`src/rtl/audio_i2s_slave.sv`:
```
// Slave-side I2S port: resynchronises external BCLK/LRCK/SDIN into the fabric
// clock domain, deserialises left/right ADC words, serialises DAC words onto
// SDOUT, and tracks frame timing to qualify received words with LOCKED.
module audio_i2s_slave #(
  parameter int unsigned DATA_BITS = 24
) (
  input  logic                 CLK,
  input  logic                 RESET_N,
  input  logic                 BCLK,
  input  logic                 LRCK,
  input  logic                 SDIN,
  output logic                 SDOUT,
  input  logic [DATA_BITS-1:0] TX_LEFT,
  input  logic [DATA_BITS-1:0] TX_RIGHT,
  output logic                 TX_ACK,
  output logic [DATA_BITS-1:0] RX_LEFT,
  output logic [DATA_BITS-1:0] RX_RIGHT,
  output logic                 RX_VALID,
  output logic                 LOCKED,
  output logic                 FRAME_ERR
);

  localparam int unsigned CW = $clog2(2 * DATA_BITS + 1);
  localparam logic [CW-1:0] CNT_MAX  = CW'(2 * DATA_BITS);
  localparam logic [CW-1:0] CNT_GOOD = CW'(DATA_BITS - 1);

  // Lock tracking: ST_ARM is the post-reset state where the first change edge
  // only arms checking; ST_GOOD1 means one good change edge seen so far.
  typedef enum logic [1:0] {
    ST_ARM,
    ST_HUNT,
    ST_GOOD1,
    ST_LOCK
  } lock_state_t;

  lock_state_t state, state_nx;

  logic [1:0]           bclk_sync, lr_sync, d_sync;
  logic                 bclk_dly;
  logic                 rise, fall, lr, d, change, good;
  logic                 lr_prev;
  logic [CW-1:0]        bit_cnt;
  logic [DATA_BITS-1:0] rx_sr, rx_word, left_hold;
  logic [DATA_BITS-1:0] tx_sr, tx_hold;
  logic                 word_ok, word_bad;

  // Two-flop synchronisers for the external pins plus a delayed BCLK copy for edge detection
  always_ff @(posedge CLK or negedge RESET_N) begin
    if (!RESET_N) begin
      bclk_sync <= '0;
      lr_sync   <= '0;
      d_sync    <= '0;
      bclk_dly  <= 1'b0;
    end else begin
      bclk_sync <= {bclk_sync[0], BCLK};
      lr_sync   <= {lr_sync[0], LRCK};
      d_sync    <= {d_sync[0], SDIN};
      bclk_dly  <= bclk_sync[1];
    end
  end

  assign rise    = bclk_sync[1] & ~bclk_dly;
  assign fall    = ~bclk_sync[1] & bclk_dly;
  assign lr      = lr_sync[1];
  assign d       = d_sync[1];
  assign change  = rise & (lr != lr_prev);
  assign good    = (bit_cnt == CNT_GOOD);
  assign rx_word = {rx_sr[DATA_BITS-2:0], d};

  // Lock state register
  always_ff @(posedge CLK or negedge RESET_N) begin
    if (!RESET_N) state <= ST_ARM;
    else          state <= state_nx;
  end

  // Lock next-state: advance only on change edges
  always_comb begin
    state_nx = state;
    if (change) begin
      case (state)
        ST_ARM:   state_nx = ST_HUNT;
        ST_HUNT:  state_nx = good ? ST_GOOD1 : ST_HUNT;
        ST_GOOD1: state_nx = good ? ST_LOCK  : ST_HUNT;
        ST_LOCK:  state_nx = good ? ST_LOCK  : ST_HUNT;
        default:  state_nx = ST_HUNT;
      endcase
    end
  end

  // Lock outputs and change-edge qualification
  always_comb begin
    LOCKED   = (state == ST_LOCK);
    word_ok  = 1'b0;
    word_bad = 1'b0;
    if (change && state != ST_ARM) begin
      word_ok  = good;
      word_bad = !good;
    end
  end

  // Receive shifter, slot bit counter and channel tracking on each BCLK rise
  always_ff @(posedge CLK or negedge RESET_N) begin
    if (!RESET_N) begin
      rx_sr   <= '0;
      bit_cnt <= '0;
      lr_prev <= 1'b0;
    end else if (rise) begin
      rx_sr   <= rx_word;
      lr_prev <= lr;
      if (change)                bit_cnt <= '0;
      else if (bit_cnt != CNT_MAX) bit_cnt <= bit_cnt + 1'b1;
    end
  end

  // Received word capture and presentation; the completed word belongs to lr_prev
  always_ff @(posedge CLK or negedge RESET_N) begin
    if (!RESET_N) begin
      left_hold <= '0;
      RX_LEFT   <= '0;
      RX_RIGHT  <= '0;
      RX_VALID  <= 1'b0;
      FRAME_ERR <= 1'b0;
    end else begin
      RX_VALID  <= 1'b0;
      FRAME_ERR <= word_bad;
      if (word_ok && !lr_prev) left_hold <= rx_word;
      if (word_ok && lr_prev && LOCKED) begin
        RX_LEFT  <= left_hold;
        RX_RIGHT <= rx_word;
        RX_VALID <= 1'b1;
      end
    end
  end

  // Transmit: load words on change edges, shift MSB-first out on each BCLK fall
  always_ff @(posedge CLK or negedge RESET_N) begin
    if (!RESET_N) begin
      tx_sr   <= '0;
      tx_hold <= '0;
      SDOUT   <= 1'b0;
      TX_ACK  <= 1'b0;
    end else begin
      TX_ACK <= 1'b0;
      if (change && !lr) begin
        tx_hold <= TX_RIGHT;
        tx_sr   <= TX_LEFT;
        TX_ACK  <= 1'b1;
      end else if (change) begin
        tx_sr <= tx_hold;
      end else if (fall) begin
        SDOUT <= tx_sr[DATA_BITS-1];
        tx_sr <= {tx_sr[DATA_BITS-2:0], 1'b0};
      end
    end
  end

endmodule

```
`config.mk`:
```
export PLATFORM = asap7
export DESIGN_NAME = audio_i2s_slave
export DESIGN_NICKNAME = d
export VERILOG_FILES = /design/src/rtl/audio_i2s_slave.sv
export SDC_FILE = /design/constraint.sdc
export NUM_CORES = 1
export LEC_CHECK = 0
export BUFFER_PORTS_ARGS = -buffer_cell BUFx2_ASAP7_75t_R
export CAP_MARGIN = 20
export CORE_ASPECT_RATIO = 0.75
export CORE_MARGIN = 1
export CORE_UTILIZATION = 61
export CORNER = WC
export DETAILED_ROUTE_END_ITERATION = 8
export MAX_ROUTING_LAYER = M5
export PLACE_DENSITY = 0.85
export SYNTH_ARGS = -nofsm -noshare
export SYNTH_HDL_FRONTEND = slang
export SYNTH_SLANG_ARGS = --single-unit
```
`constraint.sdc`:
```
# times in ps, capacitances in fF
create_clock -name CLK -period 658 [get_ports CLK]
set_input_delay 65.8 -clock CLK [delete_from_list [all_inputs] [get_ports CLK]]
set_output_delay 65.8 -clock CLK [all_outputs]
set_load 10 [all_outputs]
```
==> summary.txt, run 1 <==
Outcome
  • Status: complete, no violations

STA
  • Slew Viols, Final: 0
  • Total negative slack: 0 ps
  • Final number of setup-violating endpoints: 0
  • Skew final: 11.1 ps
  • Final hold violation count: 0
  • Relative slew slack: 31.7%
  • Fin Hold WS: 7.97 ps
  • Final period utilization: 79.8%
  • FMAX: 1.91 GHz
  • Minimum clock period: 525 ps
  • RSZ-0062 raised after global routing: false
  • Worst-Margin Slew: 218 ps

CTS
  • Clk sinks: 163
  • # H-tree levels: 4
  • TritonCTS Buffers: 17
  • Clock Path Buffers: 2
  • Worst-Skew Late Latency: 127 ps
  • Clock Tree Root: BUFx4
  • CTS tree: built
  • Clock transition at the registers of the reported paths: 24 ps

Global route
  • First-pass GRT wire length: 3460 um
  • GRT Total Usage: 14.4%
  • Grt total ovfl: 0
  • Largest net degree at the start of global routing: 76
  • Vias in the first global route: 6,939

Drt
  • DRT Pass-1 Iters: 4
  • Drt initial violations: 232
  • Routed Antenna Nets: 0
  • M4 WL: 279 um
  • DR vias: 7,765
  • M3 wire length: 1050 um
  • Via density: 6.93
  • M2 WL: 773 um
  • Avg WL per Cell: 1.94 um
  • DRC violations left: 0
  • Post-Route WL: 2180 um

Layout
  • Final Core Density: 75.8%
  • Multi-input gate area: 41.0 sq um
  • Antenna diodes: 0
  • Register area: 61.8 sq um
  • Nets: 1,075
  • Final instance area: 137 sq um
  • Share of cells above drive strength 1: 31.3%
  • Area grow syn2layout: 23.0%
  • Fill count: 826

Critical path
  • Critical path launch point type: register
  • CP endpoint kind: register
  • WP data required: 744 ps
  • Worst-path fanout max: 32
  • Crit path kind: register to register
  • Worst Path Arrival: 611 ps

Power and ir drop
  • VDD IR-drop max: 0.00306 V
  • PD cells: 3910 nW/um^2
  • Pleak: 1.35 uW
  • Final Power: 535 uW

Die
  • # rows: 43
  • Core area: 181 sq um
  • Starting density of the core: 61.6%
  • Die Width: 17.6 um
  • # IOs: 106
  • Die height: 13.7 um
  • Die area: 241 sq um

Yosys
  • Synth Register Bits: 163
  • Post-synthesis cell area: 111 sq um
  • Avg Inst Size Synth: 0.160 sq um
  • Seq/Total Area, Yosys: 55.6%
  • Yosys cell types: 29
  • Synth warn: 1
  • Post-Synthesis Cells: 694

Worst hold path
  • Worst Hold Class: input port to register

Placed design
  • Routability Congestion: 0.591
  • Port Buffers: 105
  • Post-DP HPWL: 1320 um
  • Placed cell areas: 126 sq um

Flow run
  • # Max-Cap Violations: 0
layer usage:
metal | GRT usage, % | share of wire (%) | vias to the layer above
M1 | - | - | 2842
M5 | 3.24 | 3.3 | 0
M2 | 28.6 | 35 | 4214
M7 | - | 0 | -
M4 | 3.27 | 13 | 85
M6 | - | 0 | 0
M3 | 19.9 | 48 | 624
layout by cell type, fill, tap and decap left out, types with 4 or more instances in the layout:
cell type / synthesis / layout
INVx1: 92 / 92
NOR2x1: 26 / 26
OA21x2: 77 / 77
TIEHIx1: 1 / 163
AOI211x1: 21 / 21
AOI21x1: 95 / 95
AO22x1: 23 / 23
AND2x2: 7 / 7
AND3x1: 48 / 48
NAND2x1: 4 / 4
DFFASRHQNx1: 163 / 163
OR3x1: 5 / 5
OR4x1: 5 / 5
AO21x1: 52 / 52
BUFx2: 38 / 194
BUFx10: 0 / 20
BUFx8: 0 / 5
BUFx3: 11 / 4
registers in the layout, summed over array words and instances, names as in the netlist, 2 cells and up:
| name | flops |
|---|---|
| bclk_sync | 2 |
| tx_sr | 24 |
| left_hold | 24 |
| state | 2 |
| RX_RIGHT | 24 |
| bit_cnt | 6 |
| d_sync | 2 |
| tx_hold | 24 |
| lr_sync | 2 |
| rx_sr | 23 |
| RX_LEFT | 24 |
Yosys cell counts:
library cell | number | share of area, %
AND2x2 | 7 | 0.55
AND3x1 | 48 | 3.8
AND4x1 | 3 | 0.28
AND5x1 | 2 | 0.21
AO21x1 | 52 | 4.1
AO22x1 | 23 | 2.7
AO32x1 | 1 | 0.10
AOI211x1 | 21 | 3.3
AOI21x1 | 95 | 10
BUFx2 | 38 | 2.5
BUFx3 | 11 | 0.87
BUFx4f | 2 | 0.21
BUFx6f | 2 | 0.26
DFFASRHQNx1 | 163 | 56
INVx1 | 92 | 3.6
INVx2 | 2 | 0.10
NAND2x1 | 4 | 0.31
NOR2x1 | 26 | 2.0
NOR3x1 | 1 | 0.14
OA211x2 | 3 | 0.31
OA21x2 | 77 | 7.1
OAI21x1 | 3 | 0.31
OR2x2 | 2 | 0.16
OR3x1 | 5 | 0.39
OR4x1 | 5 | 0.46
OR5x1 | 2 | 0.21
TIEHIx1 | 1 | 0.039
XNOR2x1 | 1 | 0.16
XNOR2x2 | 2 | 0.29
path summary, 6_finish.rpt:
| kind | startpoint | end | slack [ps] | depth (start not counted) |
|---|---|---|---|---|
| worst min-delay path | TX_LEFT[7] | tx_sr[7] | 8 | 3 |
| max in group asynchronous | RESET_N | RX_RIGHT[23] | 458 | 5 |
| worst min register to register | lr_sync[0] | lr_sync[1] | 63 | 1 |
| worst max register to register | bclk_sync[1] | RX_LEFT[14] | 133 | 5 |
| min in group asynchronous | RESET_N | RX_RIGHT[8] | 21 | 4 |
| worst max-delay path | bclk_sync[1] | RX_LEFT[14] | 133 | 5 |
power by group:
part	leakage [uW]	switching [uW]	internal, uW
clock	0.107	82.8	123
combinational	0.889	48.8	45.7
sequential	0.354	29.2	204
cells by family after synthesis:
kind of cell / share of synthesized area, %
other: 0.0393
AO/OA/AOI/OAI: 27.9
XOR/XNOR: 0.446
AND/OR/NAND/NOR: 8.53
buffers and inverters: 7.55
flip-flops: 55.6
stage by stage:
stage / setup slack (ps) / cells
2_1_floorplan: 239 / 856
3_3_place_gp: 160 / 1009
3_5_place_dp: 152 / 1009
4_1_cts: 149 / 1109
5_1_grt: 122 / 1120
6_report: 133 / 1120
repair_timing:
action | 4_1_cts | 5_1_grt
resized for setup | 0 | 0
hold buffers | 69 | 11
endpoints found under the hold margin | 132 | 12
setup buffers | 0 | 0
worst max-delay path, cell delays in order, from the launching register on:
cell	delay, ps
DFFASRHQNx1	95
BUFx2	100
NOR3x1	87
AND5x1	65
BUFx3	79
AOI21x1	34
final cells by class:
| class | instances | share of cell area [%] |
|---|---|---|
| multi-input combinational | 383 | 30.0 |
| timing repair buffer | 200 | 10.9 |
| sequential | 163 | 45.2 |
| tie | 163 | 5.21 |
| clock inverter | 5 | 0.309 |
| inverter | 94 | 3.03 |
| tap | 86 | 1.83 |
| clock buffer | 26 | 3.62 |
(Power assumes the default switching activity.)
==> run 2: changes to the inputs <==
--- a/config.mk
+++ b/config.mk
@@ -9,11 +9,11 @@
 export CAP_MARGIN = 20
 export CORE_ASPECT_RATIO = 0.75
 export CORE_MARGIN = 1
-export CORE_UTILIZATION = 61
+export CORE_UTILIZATION = 53
 export CORNER = WC
 export DETAILED_ROUTE_END_ITERATION = 8
 export MAX_ROUTING_LAYER = M5
-export PLACE_DENSITY = 0.85
+export PLACE_DENSITY = 0.78
 export SYNTH_ARGS = -nofsm -noshare
 export SYNTH_HDL_FRONTEND = slang
 export SYNTH_SLANG_ARGS = --single-unit
==> constraint.sdc (replaced) <==
# times in ps, capacitances in fF
create_clock -name CLK -period 470 [get_ports CLK]
set_input_delay 47 -clock CLK [delete_from_list [all_inputs] [get_ports CLK]]
set_output_delay 47 -clock CLK [all_outputs]
set_load 10 [all_outputs]
==> run 2 against run 1 <==
Critical path depth is the same; sequential power grew 39%; non-clock buffer count grew 39; sequential share of layout area shrank 1.2 points; clock-buffer cell count shrank 5; largest cell class unchanged; largest power group unchanged.
==> summary.txt, run 2 (synthesis results as in run 1) <==
STA
  • Worst-Margin Slew: 158 ps (was 218 ps)
  • Minimum clock period: 454 ps (was 525 ps)
  • Relative slew slack: 50.6% (was 31.7%)
  • Final hold violation count: 0 (unchanged)
  • RSZ-0062 raised after global routing: false (unchanged)
  • Final number of setup-violating endpoints: 0 (unchanged)
  • FMAX: 2.20 GHz (was 1.91 GHz)
  • Final period utilization: 96.6% (was 79.8%)
  • Skew final: 8.83 ps (was 11.1 ps)
  • Total negative slack: 0 ps (unchanged)
  • Slew Viols, Final: 0 (unchanged)

Critical path
  • CP endpoint kind: register (unchanged)
  • Worst path bufs/invs: 2 (unchanged)
  • CP peak stage delay: 115 ps (was 100 ps)
  • Cells on worst reg2reg path: 5 (unchanged)
  • Worst r2r src: bclk_dly (was bclk_sync[1])
  • Crit-path cells: INVx2, NOR3x1, AND5x1, BUFx6f, AOI21x1 (was BUFx2, NOR3x1, AND5x1, BUFx3, AOI21x1)
  • Critical path launch point type: register (unchanged)
  • Worst Path Arrival: 539 ps (was 611 ps)
  • Crit path max-delay family: buffers and inverters (unchanged)
  • Worst-path fanout max: 39 (was 32)
  • WP data required: 555 ps (was 744 ps)
  • Crit path kind: register to register (unchanged)
  • Critical-path top delay cell: DFFASRHQNx1 (was BUFx2)
  • Crit. path cell count: 5 (unchanged)
  • Worst reg2reg setup slack: 16 ps (was 133 ps)
  • FF-to-FF End: RX_RIGHT[23] (was RX_LEFT[14])

Global route
  • First-pass GRT wire length: 3580 um (was 3460 um)
  • Grt total ovfl: 0 (unchanged)
  • Largest net degree at the start of global routing: 67 (was 76)
  • GRT Total Usage: 13.3% (was 14.4%)
  • Vias in the first global route: 7,398 (was 6,939)

Layout
  • Final instance area: 140 sq um (was 137 sq um)
  • Area grow syn2layout: 26.3% (was 23.0%)
  • Commonest non-fill, non-tap cells in the layout: 226 x BUFx2, 163 x DFFASRHQNx1, 163 x TIEHIx1 (was 194 x BUFx2, 163 x DFFASRHQNx1, 163 x TIEHIx1)
  • Share of cells above drive strength 1: 33.9% (was 31.3%)
  • Antenna diodes: 0 (unchanged)
  • Final cell count without fillers: 1,166 (was 1,120)
  • Most common cell after layout, fill and taps aside: BUFx2 (unchanged)
  • Nets: 1,114 (was 1,075)
  • Fill count: 988 (was 826)

Flow run
  • # Max-Cap Violations: 0 (unchanged)

Drt
  • DRC violations left: 0 (unchanged)
  • DR vias: 7,980 (was 7,765)
  • Post-Route WL: 2250 um (was 2180 um)
  • Avg WL per Cell: 1.93 um (was 1.94 um)
  • Routed Antenna Nets: 0 (unchanged)
  • DRT Pass-1 Iters: 4 (unchanged)
  • Drt initial violations: 190 (was 232)
  • Via density: 6.84 (was 6.93)

Die
  • Die height: 14.5 um (was 13.7 um)
  • Starting density of the core: 53.7% (was 61.6%)
  • # IOs: 106 (unchanged)
  • Die Width: 18.7 um (was 17.6 um)
  • # rows: 46 (was 43)
  • Core area: 207 sq um (was 181 sq um)
  • Die area: 272 sq um (was 241 sq um)

Worst hold path
  • Hold Path End: tx_hold[9] (was tx_sr[7])
  • HP Start: TX_RIGHT[9] (was TX_LEFT[7])
  • Hold-critical path depth: 4 (was 3)
  • Worst Hold Class: input port to register (unchanged)

Power and ir drop
  • Pleak: 1.40 uW (was 1.35 uW)
  • VDD IR-drop max: 0.00346 V (was 0.00306 V)
  • PD cells: 5310 nW/um^2 (was 3910 nW/um^2)

Placed design
  • Routability Congestion: 0.588 (was 0.591)
  • Placed instance count: 1,025 (was 1,009)
  • Placed cell areas: 127 sq um (was 126 sq um)
  • Post-DP HPWL: 1380 um (was 1320 um)
  • Port Buffers: 105 (unchanged)

CTS
  • Worst-Skew Late Latency: 125 ps (was 127 ps)
  • Post-CTS Repair Setup Buffers: 0 (unchanged)
  • CTS tree: built (unchanged)
  • TritonCTS Buffers: 17 (unchanged)
  • Clock Path Buffers: 2 (unchanged)
  • Clock Tree Root: BUFx4 (unchanged)
  • Clk sinks: 163 (unchanged)
  • # H-tree levels: 4 (unchanged)
  • Clock transition at the registers of the reported paths: 25 ps (was 24 ps)

Outcome
  • Status: complete, no violations (unchanged)
## run 2: cell count changes in the layout (fill, tap and decap cells not counted), sizes merged
cell	delta
BUF	+34
INV	+4
CKINVDC	+2
## run 2: worst min-delay path, cell delays in order
cell and delay (ps):
BUFx2 23, BUFx2 26, BUFx2 27, AO21x1 30
## run 2: report_power, final
group / leakage, uW / total [uW] / internal, uW / switching, uW
Combinational: 0.947 / 142 / 68.6 / 72.2
Clock: 0.101 / 279 / 149 / 130
Sequential: 0.354 / 324 / 285 / 39.2
Total: 1.40 / 745 / 502 / 241
## run 2: cell type report
class	count	area [sq um]	share of cell area, %
sequential	163	61.8	44.0
inverter	94	4.14	2.95
clock inverter	11	1.57	1.12
tie	163	7.13	5.08
multi-input combinational	383	41.0	29.2
clock buffer	21	3.99	2.84
timing repair buffer	239	18.2	12.9
tap	92	2.68	1.91
## run 2: what timing repair did
item,4_1_cts,5_1_grt
hold endpoints to repair,116,24
endpoints found under the setup margin,0,0
hold buffers,85,24
## run 2: metal layers
metal	vias up	wire (um)	track usage, %
M1	2920	-	-
M3	592	1120	19.7
M2	4389	811	24.6
M5	0	72	2.38
M6	0	0	-
M7	-	0	-
M4	79	249	3.59
## run 2: stage by stage
step	utilization [%]	total power (uW)	hold slack, ps	worst slack, ps
final	67.8	745	6.55	16.0
after global routing	67.8	769	0.0494	7.37
after CTS	66.9	741	0.539	36.7
after detailed placement	61.2	455	53.9	41.5
after global placement	61.2	453	53.8	48.3
after floorplan	-	426	18.8	50.9
## run 2: worst max-delay path by stage
stage	startpoint	to	slack (ps)
after floorplan	bit_cnt[0]	RX_LEFT[10]	51
after global placement	lr_prev	RX_LEFT[15]	48
after detailed placement	lr_prev	RX_LEFT[14]	41
after CTS	bclk_dly	RX_RIGHT[23]	37
after global routing	bclk_dly	RX_RIGHT[23]	7
final	bclk_dly	RX_RIGHT[23]	16
==> run 3: changes to the inputs <==
--- a/config.mk
+++ b/config.mk
@@ -7,13 +7,13 @@
 export LEC_CHECK = 0
 export BUFFER_PORTS_ARGS = -buffer_cell BUFx2_ASAP7_75t_R
 export CAP_MARGIN = 20
-export CORE_ASPECT_RATIO = 0.75
+export CORE_ASPECT_RATIO = 0.9
 export CORE_MARGIN = 1
-export CORE_UTILIZATION = 53
+export CORE_UTILIZATION = 45
 export CORNER = WC
 export DETAILED_ROUTE_END_ITERATION = 8
 export MAX_ROUTING_LAYER = M5
-export PLACE_DENSITY = 0.78
+export PLACE_DENSITY = 0.68
 export SYNTH_ARGS = -nofsm -noshare
 export SYNTH_HDL_FRONTEND = slang
 export SYNTH_SLANG_ARGS = --single-unit
==> run 3 against run 2 <==
First-iteration DRC count is 8.4% higher; largest cell class unchanged; die area is 15% higher; sequential share of layout area is 0.26 points higher; clock skew is 0.16 ps higher; critical path depth is 1 higher; cell count is 0.43% higher; sequential power hardly changed; sequential cell count stayed put.
==> summary.txt, run 3 (synthesis results as in run 1) <==
Global route
  • Grt total ovfl: 0 (unchanged)
  • Largest net degree at the start of global routing: 76 (was 67)
  • GRT Total Usage: 11.4% (was 13.3%)
  • Vias in the first global route: 7,332 (was 7,398)
  • First-pass GRT wire length: 3570 um (was 3580 um)

Die
  • Die Width: 18.6 um (was 18.7 um)
  • # IOs: 106 (unchanged)
  • Die height: 16.9 um (was 14.5 um)
  • Starting density of the core: 46.2% (was 53.7%)
  • Die area: 314 sq um (was 272 sq um)
  • Core area: 241 sq um (was 207 sq um)
  • # rows: 54 (was 46)

Drt
  • M4 WL: 188 um (was 249 um)
  • Drt initial violations: 206 (was 190)
  • Post-Route WL: 2200 um (was 2250 um)
  • Avg WL per Cell: 1.88 um (was 1.93 um)
  • DR vias: 7,737 (was 7,980)
  • DRC violations left: 0 (unchanged)
  • Via density: 6.61 (was 6.84)
  • M3 wire length: 1060 um (was 1120 um)
  • DRT Pass-1 Iters: 4 (unchanged)
  • Routed Antenna Nets: 0 (unchanged)
  • M2 WL: 866 um (was 811 um)

CTS
  • # H-tree levels: 4 (unchanged)
  • Clock Path Buffers: 2 (unchanged)
  • Clk sinks: 163 (unchanged)
  • Clock Tree Root: BUFx4 (unchanged)
  • CTS tree: built (unchanged)
  • Clock transition at the registers of the reported paths: 24 ps (was 25 ps)
  • TritonCTS Buffers: 17 (unchanged)
  • Worst-Skew Late Latency: 125 ps (about the same)

STA
  • Total negative slack: 0 ps (unchanged)
  • Minimum clock period: 455 ps (was 454 ps)
  • FMAX: 2.20 GHz (about the same)
  • RSZ-0062 raised after global routing: false (unchanged)
  • Final hold violation count: 0 (unchanged)
  • Slew Viols, Final: 0 (unchanged)
  • Final period utilization: 96.8% (was 96.6%)
  • Worst-Margin Slew: 187 ps (was 158 ps)
  • Skew final: 8.99 ps (was 8.83 ps)
  • Final number of setup-violating endpoints: 0 (unchanged)
  • Relative slew slack: 41.6% (was 50.6%)

Critical path
  • WP data required: 586 ps (was 555 ps)
  • Critical-path top delay cell: DFFASRHQNx1 (unchanged)
  • CP peak stage delay: 137 ps (was 115 ps)
  • Crit-path cells: INVx2, AND4x1, BUFx6f, NOR2x1, AO21x1, BUFx2 (was INVx2, NOR3x1, AND5x1, BUFx6f, AOI21x1)
  • Crit path kind: register to register (unchanged)
  • Worst Path Arrival: 571 ps (was 539 ps)
  • CP endpoint kind: register (unchanged)
  • Worst-path fanout max: 48 (was 39)
  • Critical path launch point type: register (unchanged)
  • Cells on worst reg2reg path: 6 (was 5)

Layout
  • Most common cell after layout, fill and taps aside: BUFx2 (unchanged)
  • Area grow syn2layout: 25.6% (was 26.3%)
  • Final instance area: 140 sq um (about the same)
  • Share of cells above drive strength 1: 33.2% (was 33.9%)
  • Nets: 1,105 (was 1,114)
  • Antenna diodes: 0 (unchanged)
  • Final Core Density: 58.0% (was 67.8%)
  • Commonest non-fill, non-tap cells in the layout: 216 x BUFx2, 163 x DFFASRHQNx1, 163 x TIEHIx1 (was 226 x BUFx2, 163 x DFFASRHQNx1, 163 x TIEHIx1)

Power and ir drop
  • VDD IR-drop max: 0.00304 V (was 0.00346 V)
  • Pleak: 1.39 uW (was 1.40 uW)
  • PD cells: 5250 nW/um^2 (was 5310 nW/um^2)

Placed design
  • Port Buffers: 105 (unchanged)
  • Placed cell areas: 127 sq um (about the same)
  • Routability Congestion: 0.581 (was 0.588)
  • Post-DP HPWL: 1430 um (was 1380 um)

Worst hold path
  • Hold-critical path depth: 4 (unchanged)
  • Worst Hold Class: input port to register (unchanged)

Flow run
  • # Max-Cap Violations: 0 (unchanged)

Outcome
  • Status: complete, no violations (unchanged)
[run 3: cell count changes in the layout (fill, tap and decap cells not counted)]
| cell | before | now |
|---|---|---|
| INVx5 | 2 | 1 |
| INVx6 | 3 | 1 |
| INVx3 | 2 | 3 |
| BUFx5 | 1 | 3 |
| INVx4 | 2 | 4 |
| BUFx6f | 6 | 3 |
| CKINVDCx5p33 | 0 | 1 |
| BUFx8 | 4 | 3 |
| BUFx2 | 226 | 216 |
| CKINVDCx6p67 | 2 | 0 |
| BUFx10 | 17 | 18 |
| BUFx3 | 5 | 6 |
[run 3: final timing paths]
path | from | endpoint | slack [ps]
setup / recovery | bclk_sync[1] | tx_hold[14] | 15
hold / removal | TX_RIGHT[22] | tx_hold[22] | 5
setup reg to reg | bclk_sync[1] | tx_hold[14] | 15
hold reg to reg | d_sync[0] | d_sync[1] | 60
max in group asynchronous | RESET_N | RX_LEFT[5] | 376
min in group asynchronous | RESET_N | tx_hold[1] | 14
[run 3: power by group]
group	switching (uW)	leakage (uW)	internal, uW
Sequential	38.8	0.354	285
Combinational	70.6	0.938	68.5
Clock	124	0.0960	145
[run 3: cell type report]
type                            instances  area (sq um)
Clock inverter                         10          1.11
Tie cell                              163          7.13
Clock buffer                           20          3.95
Inverter                               94          4.14
Fill cell                            1261           101
Sequential cell                       163          61.8
Multi-Input combinational cell        383          41.0
Tap cell                              108          3.15
Timing Repair Buffer                  230          17.4
[run 3: worst max-delay path, delay by kind of cell, from the launching register on]
kind / cells / cell delay, ps
buffers and inverters: 3 / 152
DFF: 1 / 137
and+or+nand+nor: 2 / 97
AOI/OAI and AO/OA: 1 / 38
[run 3: routing by layer]
layer | GRT usage (%) | part of all wire, % | up-vias
M2 | 21.2 | 39 | 4319
M6 | - | 0 | 0
M4 | 2.56 | 8.6 | 79
M5 | 2.67 | 3.7 | 0
M3 | 16.8 | 48 | 439
M7 | - | 0 | -
M1 | - | - | 2900
[run 3: through the flow]
step / instances / worst slack [ps] / hold slack [ps] / total power (uW)
3_3_place_gp: 1044 / 44.6 / 53.9 / 454
2_1_floorplan: 856 / 50.9 / 18.8 / 426
6_report: 1171 / 14.8 / 4.96 / 734
4_1_cts: 1163 / 24.1 / 0.121 / 735
5_1_grt: 1171 / 0.597 / 0.348 / 757
3_5_place_dp: 1044 / 39.1 / 54.0 / 456
[run 3: repair_timing]
action,CTS,global route
setup endpoints to repair,0,0
setup buffers,0,0
endpoints found under the hold margin,125,8
hold buffers,89,8
